[src/rtl/counter_pkg.sv]
// Shared constants and helpers for the up/down counter block.
package counter_pkg;

  localparam logic DIR_DOWN  = 1'b0;
  localparam logic DIR_UP    = 1'b1;
  localparam logic MODE_WRAP = 1'b0;
  localparam logic MODE_SAT  = 1'b1;

  // Width used by clamp_load; covers the widest legal counter.
  localparam int CLAMP_W = 16;

  // Limit a load value to the highest legal count.
  function automatic logic [CLAMP_W-1:0] clamp_load(input logic [CLAMP_W-1:0] value,
                                                    input logic [CLAMP_W-1:0] max);
    return (value > max) ? max : value;
  endfunction

endpackage

[src/rtl/mod_updown_counter_if.sv]
// Control and status bundle between the tile top level and the counter.
interface mod_updown_counter_if #(
  parameter int WIDTH = 4,
  parameter int PRE_W = 8
);
  logic             en;
  logic             dir;
  logic             sat_mode;
  logic             load;
  logic [WIDTH-1:0] load_val;
  logic [PRE_W-1:0] div;
  logic             clr_flag;
  logic [WIDTH-1:0] count;
  logic             tc;
  logic             wrap_flag;

  // Controller side: drives controls, observes status.
  modport master (
    output en, dir, sat_mode, load, load_val, div, clr_flag,
    input  count, tc, wrap_flag
  );

  // Counter side: consumes controls, produces status.
  modport slave (
    input  en, dir, sat_mode, load, load_val, div, clr_flag,
    output count, tc, wrap_flag
  );
endinterface

[src/rtl/tick_prescaler.sv]
// Clock-enable prescaler: one tick every div+1 enabled cycles.
module tick_prescaler #(
  parameter int PRE_W = 8
) (
  input  logic             clk,
  input  logic             rst_n,
  input  logic             en,
  input  logic             clr,
  input  logic [PRE_W-1:0] div,
  output logic             tick
);

  localparam logic [PRE_W-1:0] ONE = PRE_W'(1);

  logic [PRE_W-1:0] pre_cnt_reg;
  logic [PRE_W-1:0] pre_cnt_next;

  // >= rather than == so that lowering div mid-period ticks at once
  // instead of running all the way around the counter.
  assign tick = en && (pre_cnt_reg >= div);

  // Phase update: clear restarts the period, tick wraps it, enable advances it.
  always_comb begin
    pre_cnt_next = pre_cnt_reg;
    if (clr) begin
      pre_cnt_next = '0;
    end else if (tick) begin
      pre_cnt_next = '0;
    end else if (en) begin
      pre_cnt_next = pre_cnt_reg + ONE;
    end
  end

  // Phase register.
  always_ff @(posedge clk or negedge rst_n) begin
    if (!rst_n) begin
      pre_cnt_reg <= '0;
    end else begin
      pre_cnt_reg <= pre_cnt_next;
    end
  end

endmodule

[src/rtl/mod_updown_counter.sv]
// Up/down counter with programmable modulus, wrap/saturate mode, load,
// prescaled stepping, terminal-count pulse and sticky wrap flag.
module mod_updown_counter
  import counter_pkg::*;
#(
  parameter int WIDTH   = 4,
  parameter int MAX_VAL = 2**WIDTH - 1,
  parameter int PRE_W   = 8
) (
  input  logic                 clk,
  input  logic                 rst_n,
  mod_updown_counter_if.slave  bus
);

  localparam logic [WIDTH-1:0] MAX_C = WIDTH'(MAX_VAL);
  localparam logic [WIDTH-1:0] ONE   = WIDTH'(1);

  logic             tick;
  logic [WIDTH-1:0] count_reg;
  logic [WIDTH-1:0] count_next;
  logic             tc_reg;
  logic             tc_next;
  logic             wrap_reg;
  logic             wrap_next;
  logic             wrap_set;
  logic             at_bound;
  logic [WIDTH-1:0] load_clamped;

  // A load also restarts the prescaler so the next step is a full period away.
  tick_prescaler #(.PRE_W(PRE_W)) u_prescaler (
    .clk   (clk),
    .rst_n (rst_n),
    .en    (bus.en),
    .clr   (bus.load),
    .div   (bus.div),
    .tick  (tick)
  );

  assign load_clamped = WIDTH'(clamp_load(CLAMP_W'(bus.load_val), CLAMP_W'(MAX_VAL)));

  // Next count: load beats step beats hold; bound handling depends on mode.
  always_comb begin
    count_next = count_reg;
    tc_next    = 1'b0;
    wrap_set   = 1'b0;
    at_bound   = (bus.dir == DIR_UP) ? (count_reg == MAX_C) : (count_reg == '0);
    if (bus.load) begin
      count_next = load_clamped;
    end else if (tick) begin
      if (at_bound) begin
        tc_next = 1'b1;
        if (bus.sat_mode == MODE_WRAP) begin
          count_next = (bus.dir == DIR_UP) ? '0 : MAX_C;
          wrap_set   = 1'b1;
        end
      end else begin
        count_next = (bus.dir == DIR_UP) ? (count_reg + ONE) : (count_reg - ONE);
      end
    end
  end

  // A wrap in the same cycle as a clear leaves the flag set.
  assign wrap_next = wrap_set | (wrap_reg & ~bus.clr_flag);

  // Count, terminal-count and wrap-flag registers.
  always_ff @(posedge clk or negedge rst_n) begin
    if (!rst_n) begin
      count_reg <= '0;
      tc_reg    <= 1'b0;
      wrap_reg  <= 1'b0;
    end else begin
      count_reg <= count_next;
      tc_reg    <= tc_next;
      wrap_reg  <= wrap_next;
    end
  end

  assign bus.count     = count_reg;
  assign bus.tc        = tc_reg;
  assign bus.wrap_flag = wrap_reg;

endmodule
[src/flat_wrapper.sv]
// flat-port wrapper written by rule: the top's interface ports become plain ports
module mod_updown_counter_flat import counter_pkg::*;
#(
  parameter int WIDTH   = 4,
  parameter int MAX_VAL = 2**WIDTH - 1,
  parameter int PRE_W   = 8
)
  (clk, rst_n, bus_en, bus_dir, bus_sat_mode, bus_load, bus_load_val, bus_div, bus_clr_flag, bus_count, bus_tc, bus_wrap_flag);
  mod_updown_counter_if #(.WIDTH(WIDTH), .PRE_W(PRE_W)) bus_i ();
  input  logic clk;
  input  logic rst_n;
  input wire logic [$bits(bus_i.en)-1:0] bus_en;
  input wire logic [$bits(bus_i.dir)-1:0] bus_dir;
  input wire logic [$bits(bus_i.sat_mode)-1:0] bus_sat_mode;
  input wire logic [$bits(bus_i.load)-1:0] bus_load;
  input wire logic [$bits(bus_i.load_val)-1:0] bus_load_val;
  input wire logic [$bits(bus_i.div)-1:0] bus_div;
  input wire logic [$bits(bus_i.clr_flag)-1:0] bus_clr_flag;
  output wire logic [$bits(bus_i.count)-1:0] bus_count;
  output wire logic [$bits(bus_i.tc)-1:0] bus_tc;
  output wire logic [$bits(bus_i.wrap_flag)-1:0] bus_wrap_flag;
  assign bus_i.en = bus_en;
  assign bus_i.dir = bus_dir;
  assign bus_i.sat_mode = bus_sat_mode;
  assign bus_i.load = bus_load;
  assign bus_i.load_val = bus_load_val;
  assign bus_i.div = bus_div;
  assign bus_i.clr_flag = bus_clr_flag;
  assign bus_count = bus_i.count;
  assign bus_tc = bus_i.tc;
  assign bus_wrap_flag = bus_i.wrap_flag;
  mod_updown_counter #(.WIDTH(WIDTH), .MAX_VAL(MAX_VAL), .PRE_W(PRE_W)) u_core (.clk(clk), .rst_n(rst_n), .bus(bus_i));
endmodule
[config.mk]
export PLATFORM = asap7
export DESIGN_NAME = mod_updown_counter_flat
export DESIGN_NICKNAME = d
export VERILOG_FILES = /design/src/rtl/counter_pkg.sv /design/src/rtl/mod_updown_counter_if.sv /design/src/rtl/tick_prescaler.sv /design/src/rtl/mod_updown_counter.sv /design/src/flat_wrapper.sv
export SDC_FILE = /design/constraint.sdc
export NUM_CORES = 1
export LEC_CHECK = 0
export BUFFER_PORTS_ARGS = -buffer_cell BUFx4_ASAP7_75t_R
export CORE_MARGIN = 3
export CORE_UTILIZATION = 57
export CORNER = WC
export CTS_BUF_LIST = BUFx8_ASAP7_75t_R
export DETAILED_ROUTE_END_ITERATION = 10
export PLACE_DENSITY = 0.89
export REMOVE_ABC_BUFFERS = 1
export SETUP_SLACK_MARGIN = 5.0
export SLEW_MARGIN = 20
export SYNTH_ARGS = -nofsm -noshare
export SYNTH_HDL_FRONTEND = slang
export SYNTH_SLANG_ARGS = --single-unit
[constraint.sdc]
# times in ps, capacitances in fF
create_clock -name clk -period 540 [get_ports clk]
set_input_delay 81 -clock clk [delete_from_list [all_inputs] [get_ports clk]]
set_output_delay 81 -clock clk [all_outputs]
set_load 2 [all_outputs]
Yosys cells after proc, flatten, opt, wreduce, memory -nomap -nowiden:

Index checks and enable logic that the tools add are counted.

* flip-flop bits (word level): 14
* logic and storage cells: 35

* add/subtract/negate cells: 3
* magnitude comparators: 1
* equality and inequality tests: 2
* multiplexer cells: 17
* bitwise logic cells: 3
* reduce and logical (&&, ||, !) cells: 5

Operator list (count)
* 4-bit two-way mux: 6
* 8-bit two-way mux: 3
* 8-bit by 1-bit adder with 8-bit output (second input constant): 1
* 8-bit >= comparator: 1
* 1-bit two-way mux: 8
* 4-bit by 1-bit adder with 4-bit output (second input constant): 1
* 4-bit equality test (second input constant): 1
* 4-bit zero test: 1
* 4-bit by 1-bit subtractor with 4-bit output (second input constant): 1
* 3-bit inequality test (second input constant): 1
* 3-bit nonzero test: 1
* 2-bit AND reduction: 1
* 2-bit nonzero test: 1
* 1-bit AND: 1
* 1-bit logical AND: 1
* 1-bit NOT: 1
* 1-bit bitwise OR: 1

Logic depth before layout (Yosys ltp):

Gate-level depths: netlist of the first run.

* word-level depth: 6
* mapped depth: 9

By module:

A second synthesis of the first run with hierarchy kept.

* cell total of the unflattened synthesis: 134
* area total of the unflattened synthesis: 17.700 um2

By module, submodules not included
* tick_prescaler: instances 1, cells an instance 72, area an instance 9.827 um2, sequential area each 3.033 um2
* mod_updown_counter: instances 1, cells an instance 62, area an instance 7.873 um2, sequential area each 2.274 um2

Worst setup path before layout of the first run:

Ideal clock, no wire load.

* path kind: reg2reg
* start: register u_core.u_prescaler.pre_cnt_reg[0]
* end: register u_core.count_reg[2] (netlist: u_core.bus.count[2])
* library setup time: 33.0 ps
* data arrival time: 444.1 ps
* data required time: 507.0 ps
* slack: 62.9 ps
* stages on the path, launching flop included: 9
* buffers on the path: 2
* clock period less this slack: 477.1 ps
* path through: DFFASRHQNx1 > OA211x2 > OA22x2 > MAJx2 > OA211x2 > BUFx3 > NOR2x2 > AO32x1 > BUFx3

* longest elaborated chain between the ends: 4

RTL lines
* start: declaration: line tick_prescaler.sv:15 `logic [PRE_W-1:0] pre_cnt_reg;`
* start signal: assignment: line tick_prescaler.sv:39 `pre_cnt_reg <= pre_cnt_next;`
* 8-bit >= comparator: line tick_prescaler.sv:20 `assign tick = en && (pre_cnt_reg >= div);`
* 1-bit logical AND: line tick_prescaler.sv:20
* 2-bit nonzero test (no source line)
* 2-bit AND reduction (no source line)
* end signal: assignment: line mod_updown_counter.sv:72 `count_reg <= count_next;`
* end: declaration: line mod_updown_counter.sv:19 `logic [WIDTH-1:0] count_reg;`

Every way passes these cells.
A chain may end at the register's enable or synchronous reset.

Worst setup path in the final report of the first run:

* start: register u_core.u_prescaler.pre_cnt_reg[0]
* end: register u_core.u_prescaler.pre_cnt_reg[6]

* longest elaborated chain between the ends: 4

RTL lines
* 8-bit by 1-bit adder with 8-bit output / 8-bit >= comparator (equally long branches): line tick_prescaler.sv:30, tick_prescaler.sv:20
* 8-bit two-way mux / 1-bit logical AND (equally long branches): line tick_prescaler.sv:29, tick_prescaler.sv:20
* 8-bit two-way mux: line tick_prescaler.sv:27 `end else if (tick) begin`
* 8-bit two-way mux: line tick_prescaler.sv:25 `if (clr) begin`

Parallel ways exist; a longest one is shown, timed or not. The select of a mux whose other input is x is not followed.

==> flow_metrics.env, run 1 <==
export IMPL_status="complete, no violations"
export IMPL_p_sw_share_pct=32.4
export IMPL_area_delta_synth_final_pct=26.6
export IMPL_syn_avg_cell_area_sq_um=0.135
export IMPL_fp_row_count=18
export IMPL_regToRegStartpoint="u_core.u_prescaler.pre_cnt_reg[0]"
export IMPL_grtUsageTotal_pct=3.66
export IMPL_synth_distinct_cells=35
export IMPL_grt_pass1_wl_microns=581
export IMPL_timing_rr_end="u_core.u_prescaler.pre_cnt_reg[6]"
export IMPL_p_int_mw=0.0446
export IMPL_cp_max_fo=9
export IMPL_start_util_pct=61.5
export IMPL_cts_setup_buffers=0
export IMPL_cts_root_buf="BUFx8"
export IMPL_setup_viol=0
export IMPL_cp_top_family="compound AO/OA/AOI/OAI gates"
export IMPL_arrival_ps=527
export IMPL_clock_sinks=14
export IMPL_drv_slew=0
export IMPL_drtPass1Iterations=2
export IMPL_syn_area_sq_um=15.5
export IMPL_synth_cells=115
export IMPL_power_mw=0.0663
export IMPL_dp_hpwl_microns=302
export IMPL_slew_headroom_pct=69.6
export IMPL_fillers=117
export IMPL_drc_errors=0
export IMPL_dieArea_sq_um=126
export IMPL_max_stage_delay_ps=119
export IMPL_via_per_inst=6.61
export IMPL_core_area_sq_um=25.2
export IMPL_period_minus_slack_ps=474
export IMPL_cp_common_cell="OA211x2"
export IMPL_hold_buffers=0
export IMPL_synth_ff_type="DFFASRHQNx1"
export IMPL_hold_path_class="in -> async"
export IMPL_post_route_period_util_pct=87.8
export IMPL_synth_warnings=1
export IMPL_final_common_cell="BUFx4"
export IMPL_p_leak_nw=206
export IMPL_yosysTopAreaCell="DFFASRHQNx1"
export IMPL_overflow=0
export IMPL_multi_input_area_sq_um=8.98
export IMPL_vias=1236
export IMPL_area_sequential_sq_um=5.31
export IMPL_die_y_microns=11.2
export IMPL_ys_top_cells_by_area="DFFASRHQNx1, OR3x1, AND3x1"
export IMPL_clk_path_buf_depth=2
export IMPL_numCtsBuffers=3
export IMPL_p_comb_share_pct=34.8
export IMPL_cellPowerDensity_mw_per_mm2=3380
export IMPL_cts_tree="done"
export IMPL_max_freq_mhz=2110
export IMPL_rsz0062_at_grt="no"
export IMPL_cp_start_kind="register"
export IMPL_cpMaxStageDelayCell="DFFASRHQNx1"
export IMPL_endpoint_kind="register"
export IMPL_tns_ps=0
export IMPL_r2r_slack_ps=66
export IMPL_final_setup_skew_ps=1.67
export IMPL_path_buf_inv=0
export IMPL_largest_reg_flops=8
export IMPL_fin_nets=173
export IMPL_wl_per_cell_microns=2.00
export IMPL_synth_seq_area_share_pct=34.3
export IMPL_ir_worst_vdd_mv=1.77
export IMPL_boundaryPins=25
export IMPL_ys_ff_latch=14
export IMPL_ant_nets=0
export IMPL_drive_gt1_share_pct=37.7
export IMPL_finalHoldViolCount=0
export IMPL_r2r_cells=6
export IMPL_io_buffers=24
export IMPL_diodes=0
export IMPL_path_cells="OA211x2 -> OA22x2 -> MAJx2 -> OA21x2 -> OA211x2 -> AO221x2"
export IMPL_crit_type="reg -> reg"
export IMPL_synth_top_area_share_pct=34.3
export IMPL_htree_levels=1
export IMPL_grt_pass1_vias=1269
export IMPL_path_clk_slew_ps=18
export IMPL_p_clk_share_pct=33.9
export IMPL_power_switching_mw=0.0215
export IMPL_pwr_share_seq_pct=31.3
export IMPL_drt_iter0_drc=31
export IMPL_async_flop_share_pct=100
export IMPL_final_cell_mix="BUFx4, INVx1, DFFASRHQNx1, TIEHIx1, OR3x1"
export IMPL_routabilityCongestion=0.475
export IMPL_grt_max_degree=15
export IMPL_ctsResizeCount=0
export IMPL_cp_required_ps=593
export IMPL_max_cap_viol_count=0
export IMPL_worstMarginPinSlew_ps=97.3
export IMPL_die_w_microns=11.2
export IMPL_routed_wl_microns=374
export IMPL_clk_latency_ps=61
[synthesized netlist by cell type, types with 2 or more instances]
cell type and n:
DFFASRHQNx1 14, AND3x1 7, OA21x2 4, OA211x2 4, INVx1 14, OR2x2 2, BUFx3 2, OAI21x1 5
AO22x1 2, OR3x1 8, NAND2x1 7, OA22x2 2, MAJx2 2, AND4x1 3, OR4x1 2, NOR2x1 5
AND2x2 2, OR4x2 3, XOR2x2 2, AO21x1 3, AO221x2 2, AOI21x1 4, BUFx6f 2, XNOR2x2 3
[routing by layer]
| layer | up-vias | wire [microns] | global-route usage [%] |
|---|---|---|---|
| M4 | 21 | 38 | 1.40 |
| M1 | 463 | - | - |
| M7 | - | 0 | 0 |
| M6 | 0 | 0 | 0 |
| M5 | 0 | 37 | 2.38 |
| M3 | 88 | 196 | 7.84 |
| M2 | 664 | 102 | 6.21 |
[area by class of cell]
cell class | count | share of cell area, %
Sequential cell | 14 | 27.1
Tie cell | 14 | 3.12
Tap cell | 36 | 5.35
Clock buffer | 3 | 2.68
Inverter | 14 | 3.12
Timing Repair Buffer | 25 | 12.9
Multi-Input combinational cell | 81 | 45.8
[logic make-up (layout without fill, tap and decap cells)]
kind of cell	count (synthesis)	count (layout)	synth area share, %
and+or+nand+nor	44	44	27.2
AOI/OAI and AO/OA	28	28	21.5
buffers and inverters	19	42	7.44
DFF	14	14	34.3
xor gates and xnor gates	6	6	6.31
adders and majority gates	3	3	3.01
other	1	14	0.282
[power by group through the flow]
stage / clock network, mW / registers, mW / logic [mW]
after detailed placement: 0 / 0.0210 / 0.0229
after global routing: 0.0233 / 0.0209 / 0.0242
final: 0.0224 / 0.0208 / 0.0231
after floorplan: 0 / 0.0207 / 0.0147
after global placement: 0 / 0.0209 / 0.0226
after CTS: 0.0225 / 0.0207 / 0.0230
[worst max-delay path by stage]
| stage | start | endpoint | slack [ps] | depth (start not counted) |
|---|---|---|---|---|
| final | u_core.u_prescaler.pre_cnt_reg[0] | u_core.u_prescaler.pre_cnt_reg[6] | 66 | 6 |
| after CTS | u_core.u_prescaler.pre_cnt_reg[0] | u_core.u_prescaler.pre_cnt_reg[6] | 69 | 6 |
| after global routing | u_core.u_prescaler.pre_cnt_reg[0] | u_core.u_prescaler.pre_cnt_reg[6] | 60 | 6 |
| after global placement | u_core.u_prescaler.pre_cnt_reg[0] | u_core.u_prescaler.pre_cnt_reg[6] | 80 | 6 |
| after floorplan | u_core.u_prescaler.pre_cnt_reg[5] | u_core.bus.count[3] | 78 | 6 |
| after detailed placement | u_core.u_prescaler.pre_cnt_reg[0] | u_core.u_prescaler.pre_cnt_reg[6] | 74 | 6 |
[per-stage QoR]
step                      std cells  util (%)  setup WS, ps  instance area [sq um]  hold slack, ps
after detailed placement        184      75.8          74.3                   19.1            83.3
after CTS                       187      77.8          69.4                   19.6            27.2
after floorplan                 123         -          78.5                   15.5            52.8
final                           187      77.8          65.7                   19.6            26.9
after global routing            187      77.8          60.5                   19.6            27.5
after global placement          184      75.8          79.7                   19.1            82.3
Power figures use the tool's default switching activity.
==> inputs of run 2 (changes only) <==
Settings changed: BUFFER_PORTS_ARGS -buffer_cell BUFx4_ASAP7_75t_R to default, CORE_UTILIZATION 57 to 61, DONT_BUFFER_PORTS from default to 1, PLACE_DENSITY 0.89 to 0.79.
Clock period 540 ps to 489 ps, I/O delays scaled along.
==> run 2 against run 1 <==
Worst hold slack got worse by 8.6 ps. Critical path depth stayed put. Count of clock-buffer cells in the layout up 1. Global-route usage shrank 0.30 points. Die area decreased by 3.1%. Sequential share of layout area rose by 2.7 points. Via count fell by 7.4%. Highest routed layer unchanged. Combinational power fell by 12%. Clock power is 38% higher.
==> flow_metrics.env, run 2 (synthesis results as in run 1) <==
export IMPL_path_cells="XNOR2x2 -> OR3x1 -> OR4x1 -> OA21x2 -> OA211x2 -> AO221x2"
export IMPL_ir_worst_vdd_mv=1.86
export IMPL_diodes=0
export IMPL_ant_nets=0
export IMPL_finalHoldViolCount=0
export IMPL_core_area_sq_um=22.8
export IMPL_grt_max_degree=15
export IMPL_vias=1144
export IMPL_io_buffers=0
export IMPL_setup_viol=0
export IMPL_clk_path_buf_depth=2
export IMPL_drt_iter0_drc=38
export IMPL_fp_row_count=17
export IMPL_post_route_period_util_pct=93.6
export IMPL_start_util_pct=67.9
export IMPL_routabilityCongestion=0.520
export IMPL_drc_errors=0
export IMPL_max_stage_delay_ps=98
export IMPL_final_setup_skew_ps=1.70
export IMPL_dp_hpwl_microns=274
export IMPL_tns_ps=0
export IMPL_status="complete, no violations"
export IMPL_grt_pass1_vias=1103
export IMPL_cp_max_fo=9
export IMPL_drive_gt1_share_pct=30.9
export IMPL_endpoint_kind="register"
export IMPL_cts_setup_buffers=0
export IMPL_arrival_ps=511
export IMPL_slew_headroom_pct=68.7
export IMPL_crit_type="reg -> reg"
export IMPL_area_delta_synth_final_pct=15.3
export IMPL_dieArea_sq_um=122
export IMPL_die_y_microns=11.0
export IMPL_max_freq_mhz=2180
export IMPL_cts_tree="done"
export IMPL_grtUsageTotal_pct=3.36
export IMPL_hold_buffers=2
export IMPL_period_minus_slack_ps=458
export IMPL_routed_wl_microns=337
export IMPL_rsz0062_at_grt="no"
export IMPL_htree_levels=1
export IMPL_path_clk_slew_ps=19
export IMPL_clock_sinks=14
export IMPL_final_cells=170
export IMPL_cellPowerDensity_mw_per_mm2=4130
export IMPL_wl_per_cell_microns=1.98
export IMPL_via_per_inst=6.73
export IMPL_path_buf_inv=0
export IMPL_cpMaxStageDelayCell="DFFASRHQNx1"
export IMPL_p_leak_nw=173
export IMPL_die_w_microns=11.0
export IMPL_grt_pass1_wl_microns=535
export IMPL_cp_required_ps=542
export IMPL_numCtsBuffers=3
export IMPL_cts_root_buf="BUFx8"
export IMPL_ctsResizeCount=0
export IMPL_boundaryPins=25
export IMPL_overflow=0
export IMPL_worstMarginPinSlew_ps=100
export IMPL_cp_top_family="compound AO/OA/AOI/OAI gates"
export IMPL_max_cap_viol_count=0
export IMPL_largest_reg_flops=8
export IMPL_drtPass1Iterations=2
export IMPL_place_inst=164
export IMPL_final_cell_mix="INVx1, DFFASRHQNx1, TIEHIx1"
export IMPL_hold_path_class="in -> async"
export IMPL_cp_start_kind="register"
export IMPL_fin_nets=157
export IMPL_fillers=114
export IMPL_drv_slew=0
export IMPL_clk_latency_ps=61
[run 2: cell types whose count changed in the layout (fill, tap and decap cells not counted), sizes merged]
cell and change:
BUF -15
[run 2: worst paths after layout]
path	startpoint	end	slack, ps	cells past startpoint
worst max register to register	u_core.u_prescaler.pre_cnt_reg[7]	u_core.u_prescaler.pre_cnt_reg[6]	31	6
max in group asynchronous	rst_n	u_core.bus.count[2]	446	1
min in group clk	bus_load_val[0]	u_core.bus.count[0]	20	2
worst min-delay path	rst_n	u_core.bus.tc	18	1
worst max-delay path	u_core.u_prescaler.pre_cnt_reg[7]	u_core.u_prescaler.pre_cnt_reg[6]	31	6
worst min register to register	u_core.bus.wrap_flag	u_core.bus.wrap_flag	82	1
[run 2: worst register-to-register path, stage by stage, from the launching register on]
cell and delay [ps]:
DFFASRHQNx1 98, XNOR2x2 65, OR3x1 47, OR4x1 64, OA21x2 57, OA211x2 65
AO221x2 55
[run 2: final cells by class]
| type | instances | area (sq um) | area share (%) |
|---|---|---|---|
| Multi-Input combinational cell | 81 | 8.98 | 50.3 |
| Clock buffer | 4 | 0.700 | 3.92 |
| Sequential cell | 14 | 5.31 | 29.7 |
| Timing Repair Buffer | 9 | 0.656 | 3.67 |
| Inverter | 14 | 0.612 | 3.43 |
| Tap cell | 34 | 0.991 | 5.55 |
| Tie cell | 14 | 0.612 | 3.43 |
[run 2: through the flow]
| step | hold WS (ps) | util [%] | setup slack (ps) | area, sq um | total power, mW |
|---|---|---|---|---|---|
| 2_1_floorplan | 45.1 | - | 27.5 | 15.5 | 0.0390 |
| 5_1_grt | 20.8 | 78.3 | 22.5 | 17.9 | 0.0761 |
| 4_1_cts | 19.8 | 78.3 | 31.3 | 17.9 | 0.0739 |
| 6_report | 18.3 | 78.3 | 31.3 | 17.9 | 0.0737 |
| 3_5_place_dp | 45.8 | 74.6 | 33.1 | 17.0 | 0.0426 |
| 3_3_place_gp | 45.8 | 74.6 | 37.3 | 17.0 | 0.0422 |
[run 2: metal layers]
metal / wire length (microns) / track usage, % / up-vias / share of wire (%)
M1: - / - / 432 / -
M3: 145 / 5.80 / 79 / 43
M5: 34 / 2.13 / 0 / 10
M2: 111 / 6.66 / 614 / 33
M6: 0 / 0 / 0 / 0
M7: 0 / 0 / - / 0
M4: 46 / 2.05 / 19 / 14
[run 2: where the power goes]
part | switching, mW | internal, mW
logic | 0.0111 | 0.00911
clock network | 0.00914 | 0.0216
registers | 0.00224 | 0.0204
==> inputs of run 3 (changes only) <==
Settings changed: CORE_ASPECT_RATIO from default to 1.25.
==> run 3 against run 2 <==
Fmax shrank 1.2%. Sequential cell count did not move. Clock power shrank 20%. Combinational power shrank 3%. Power fell by 9.4%. Die area rose by 0.31%. Critical path depth unchanged. First-iteration DRC count rose by 24%. Utilization fell by 1.5 points. Sequential power hardly changed. Via count grew 4.6%. Global-route usage is 0.078 points higher. Largest cell class unchanged. Highest routed layer unchanged.
==> flow_metrics.env, run 3 (synthesis results as in run 1) <==
export IMPL_grt_pass1_vias=1091
export IMPL_routed_wl_microns=348
export IMPL_status="complete, no violations"
export IMPL_cp_max_fo=9
export IMPL_p_clk_share_pct=36.9
export IMPL_grt_pass1_wl_microns=540
export IMPL_max_stage_delay_ps=101
export IMPL_clk_path_buf_depth=2
export IMPL_via_per_inst=7.00
export IMPL_fin_nets=155
export IMPL_drtPass1Iterations=3
export IMPL_largest_reg_flops=8
export IMPL_fillers=124
export IMPL_area_delta_synth_final_pct=14.0
export IMPL_ant_nets=0
export IMPL_rsz0062_at_grt="no"
export IMPL_ir_worst_vdd_mv=1.99
export IMPL_finalHoldViolCount=0
export IMPL_path_cells="XNOR2x2 -> OR3x1 -> OR4x1 -> OA21x2 -> OA211x2 -> AO221x2"
export IMPL_drc_errors=0
export IMPL_drv_slew=0
export IMPL_setup_viol=0
export IMPL_path_buf_inv=0
export IMPL_cts_tree="done"
export IMPL_clk_latency_ps=61
export IMPL_tns_ps=0
export IMPL_fin_ws_ps=25.9
export IMPL_drt_iter0_drc=47
export IMPL_arrival_ps=517
export IMPL_p_sw_share_pct=32.2
export IMPL_start_util_pct=67.3
export IMPL_p_leak_nw=168
export IMPL_boundaryPins=25
export IMPL_period_minus_slack_ps=463
export IMPL_finalInstanceArea_sq_um=17.7
export IMPL_power_switching_mw=0.0215
export IMPL_ctsResizeCount=0
export IMPL_dieArea_sq_um=122
export IMPL_slew_headroom_pct=67.0
export IMPL_cpMaxStageDelayCell="DFFASRHQNx1"
export IMPL_dpl_cell_area_sq_um=17.0
export IMPL_cp_required_ps=543
export IMPL_io_buffers=0
export IMPL_p_comb_share_pct=29.3
export IMPL_grt_max_degree=15
export IMPL_cts_root_buf="BUFx8"
export IMPL_fp_row_count=19
export IMPL_cp_start_kind="register"
export IMPL_max_freq_mhz=2160
export IMPL_pre_cts_slack_ps=30.7
export IMPL_numCtsBuffers=3
export IMPL_drive_gt1_share_pct=29.3
export IMPL_cp_top_family="compound AO/OA/AOI/OAI gates"
export IMPL_final_setup_skew_ps=1.88
export IMPL_htree_levels=1
export IMPL_post_route_period_util_pct=94.7
export IMPL_overflow=0
export IMPL_hold_path_class="in -> reg"
export IMPL_clock_sinks=14
export IMPL_pwr_share_seq_pct=33.8
export IMPL_multi_input_area_sq_um=8.98
export IMPL_grtUsageTotal_pct=3.44
export IMPL_worstMarginPinSlew_ps=106
export IMPL_final_cell_mix="INVx1, DFFASRHQNx1, TIEHIx1"
export IMPL_crit_type="reg -> reg"
export IMPL_cellPowerDensity_mw_per_mm2=3780
export IMPL_wl_per_cell_microns=2.04
export IMPL_dp_hpwl_microns=281
export IMPL_path_clk_slew_ps=18
export IMPL_die_w_microns=10.5
export IMPL_endpoint_kind="register"
export IMPL_p_int_mw=0.0451
export IMPL_diodes=0
export IMPL_fin_util_pct=76.8
export IMPL_vias=1197
export IMPL_core_area_sq_um=23.0
export IMPL_area_sequential_sq_um=5.31
export IMPL_die_y_microns=11.6
export IMPL_routabilityCongestion=0.521
export IMPL_max_cap_viol_count=0
export IMPL_hold_ws_ps=21.7
run 3: cell count changes in the layout (fill, tap and decap cells not counted), sizes merged:
cell / previous run / this run
BUF: 13 / 10
run 3: worst paths after layout:
kind	startpoint	endpoint	slack (ps)	depth (start not counted)
worst max-delay path	u_core.u_prescaler.pre_cnt_reg[7]	u_core.u_prescaler.pre_cnt_reg[6]	26	6
worst min-delay path	bus_load_val[0]	u_core.bus.count[0]	22	2
worst max register to register	u_core.u_prescaler.pre_cnt_reg[7]	u_core.u_prescaler.pre_cnt_reg[6]	26	6
worst min register to register	u_core.bus.wrap_flag	u_core.bus.wrap_flag	83	1
max in group asynchronous	rst_n	u_core.u_prescaler.pre_cnt_reg[3]	441	1
min in group asynchronous	rst_n	u_core.u_prescaler.pre_cnt_reg[6]	22	1
run 3: cell type report:
class | count | area share [%]
clock buffers | 3 | 2.97
inverters | 14 | 3.47
well taps | 38 | 6.28
flip-flops and latches | 14 | 30.1
multi-input cells | 81 | 50.9
repair buffers | 7 | 2.89
tie cells | 14 | 3.47
run 3: per-stage QoR:
| stage | std cells | power (mW) |
|---|---|---|
| after global routing | 171 | 0.0695 |
| after floorplan | 123 | 0.0390 |
| after detailed placement | 166 | 0.0418 |
| after CTS | 171 | 0.0671 |
| after global placement | 166 | 0.0414 |
| final | 171 | 0.0668 |
run 3: timing repair:
| action | CTS | global route |
|---|---|---|
| setup buffers | 0 | 0 |
| hold endpoints to repair | 15 | 0 |
| hold buffers | 2 | 0 |
run 3: power by group through the flow:
stage	clock network [mW]	logic, mW	registers (mW)
final	0.0247	0.0196	0.0226
after global routing	0.0260	0.0208	0.0227
after CTS	0.0249	0.0197	0.0226
after detailed placement	0	0.0189	0.0229
after global placement	0	0.0186	0.0228
after floorplan	0	0.0162	0.0228
run 3: worst reg2reg max path, stage by stage, from the launching register on:
cell and delay, ps:
DFFASRHQNx1 101, XNOR2x2 67, OR3x1 47, OR4x1 65
OA21x2 56, OA211x2 65, AO221x2 55
run 3: layer usage:
metal	wire length (microns)	vias up	share of wire, %	global-route usage, %
M1	-	428	-	-
M5	13	0	3.7	1.21
M6	0	0	0	0
M2	104	664	30	6.16
M3	160	91	46	6.36
M4	69	14	20	3.27
M7	0	-	0	0
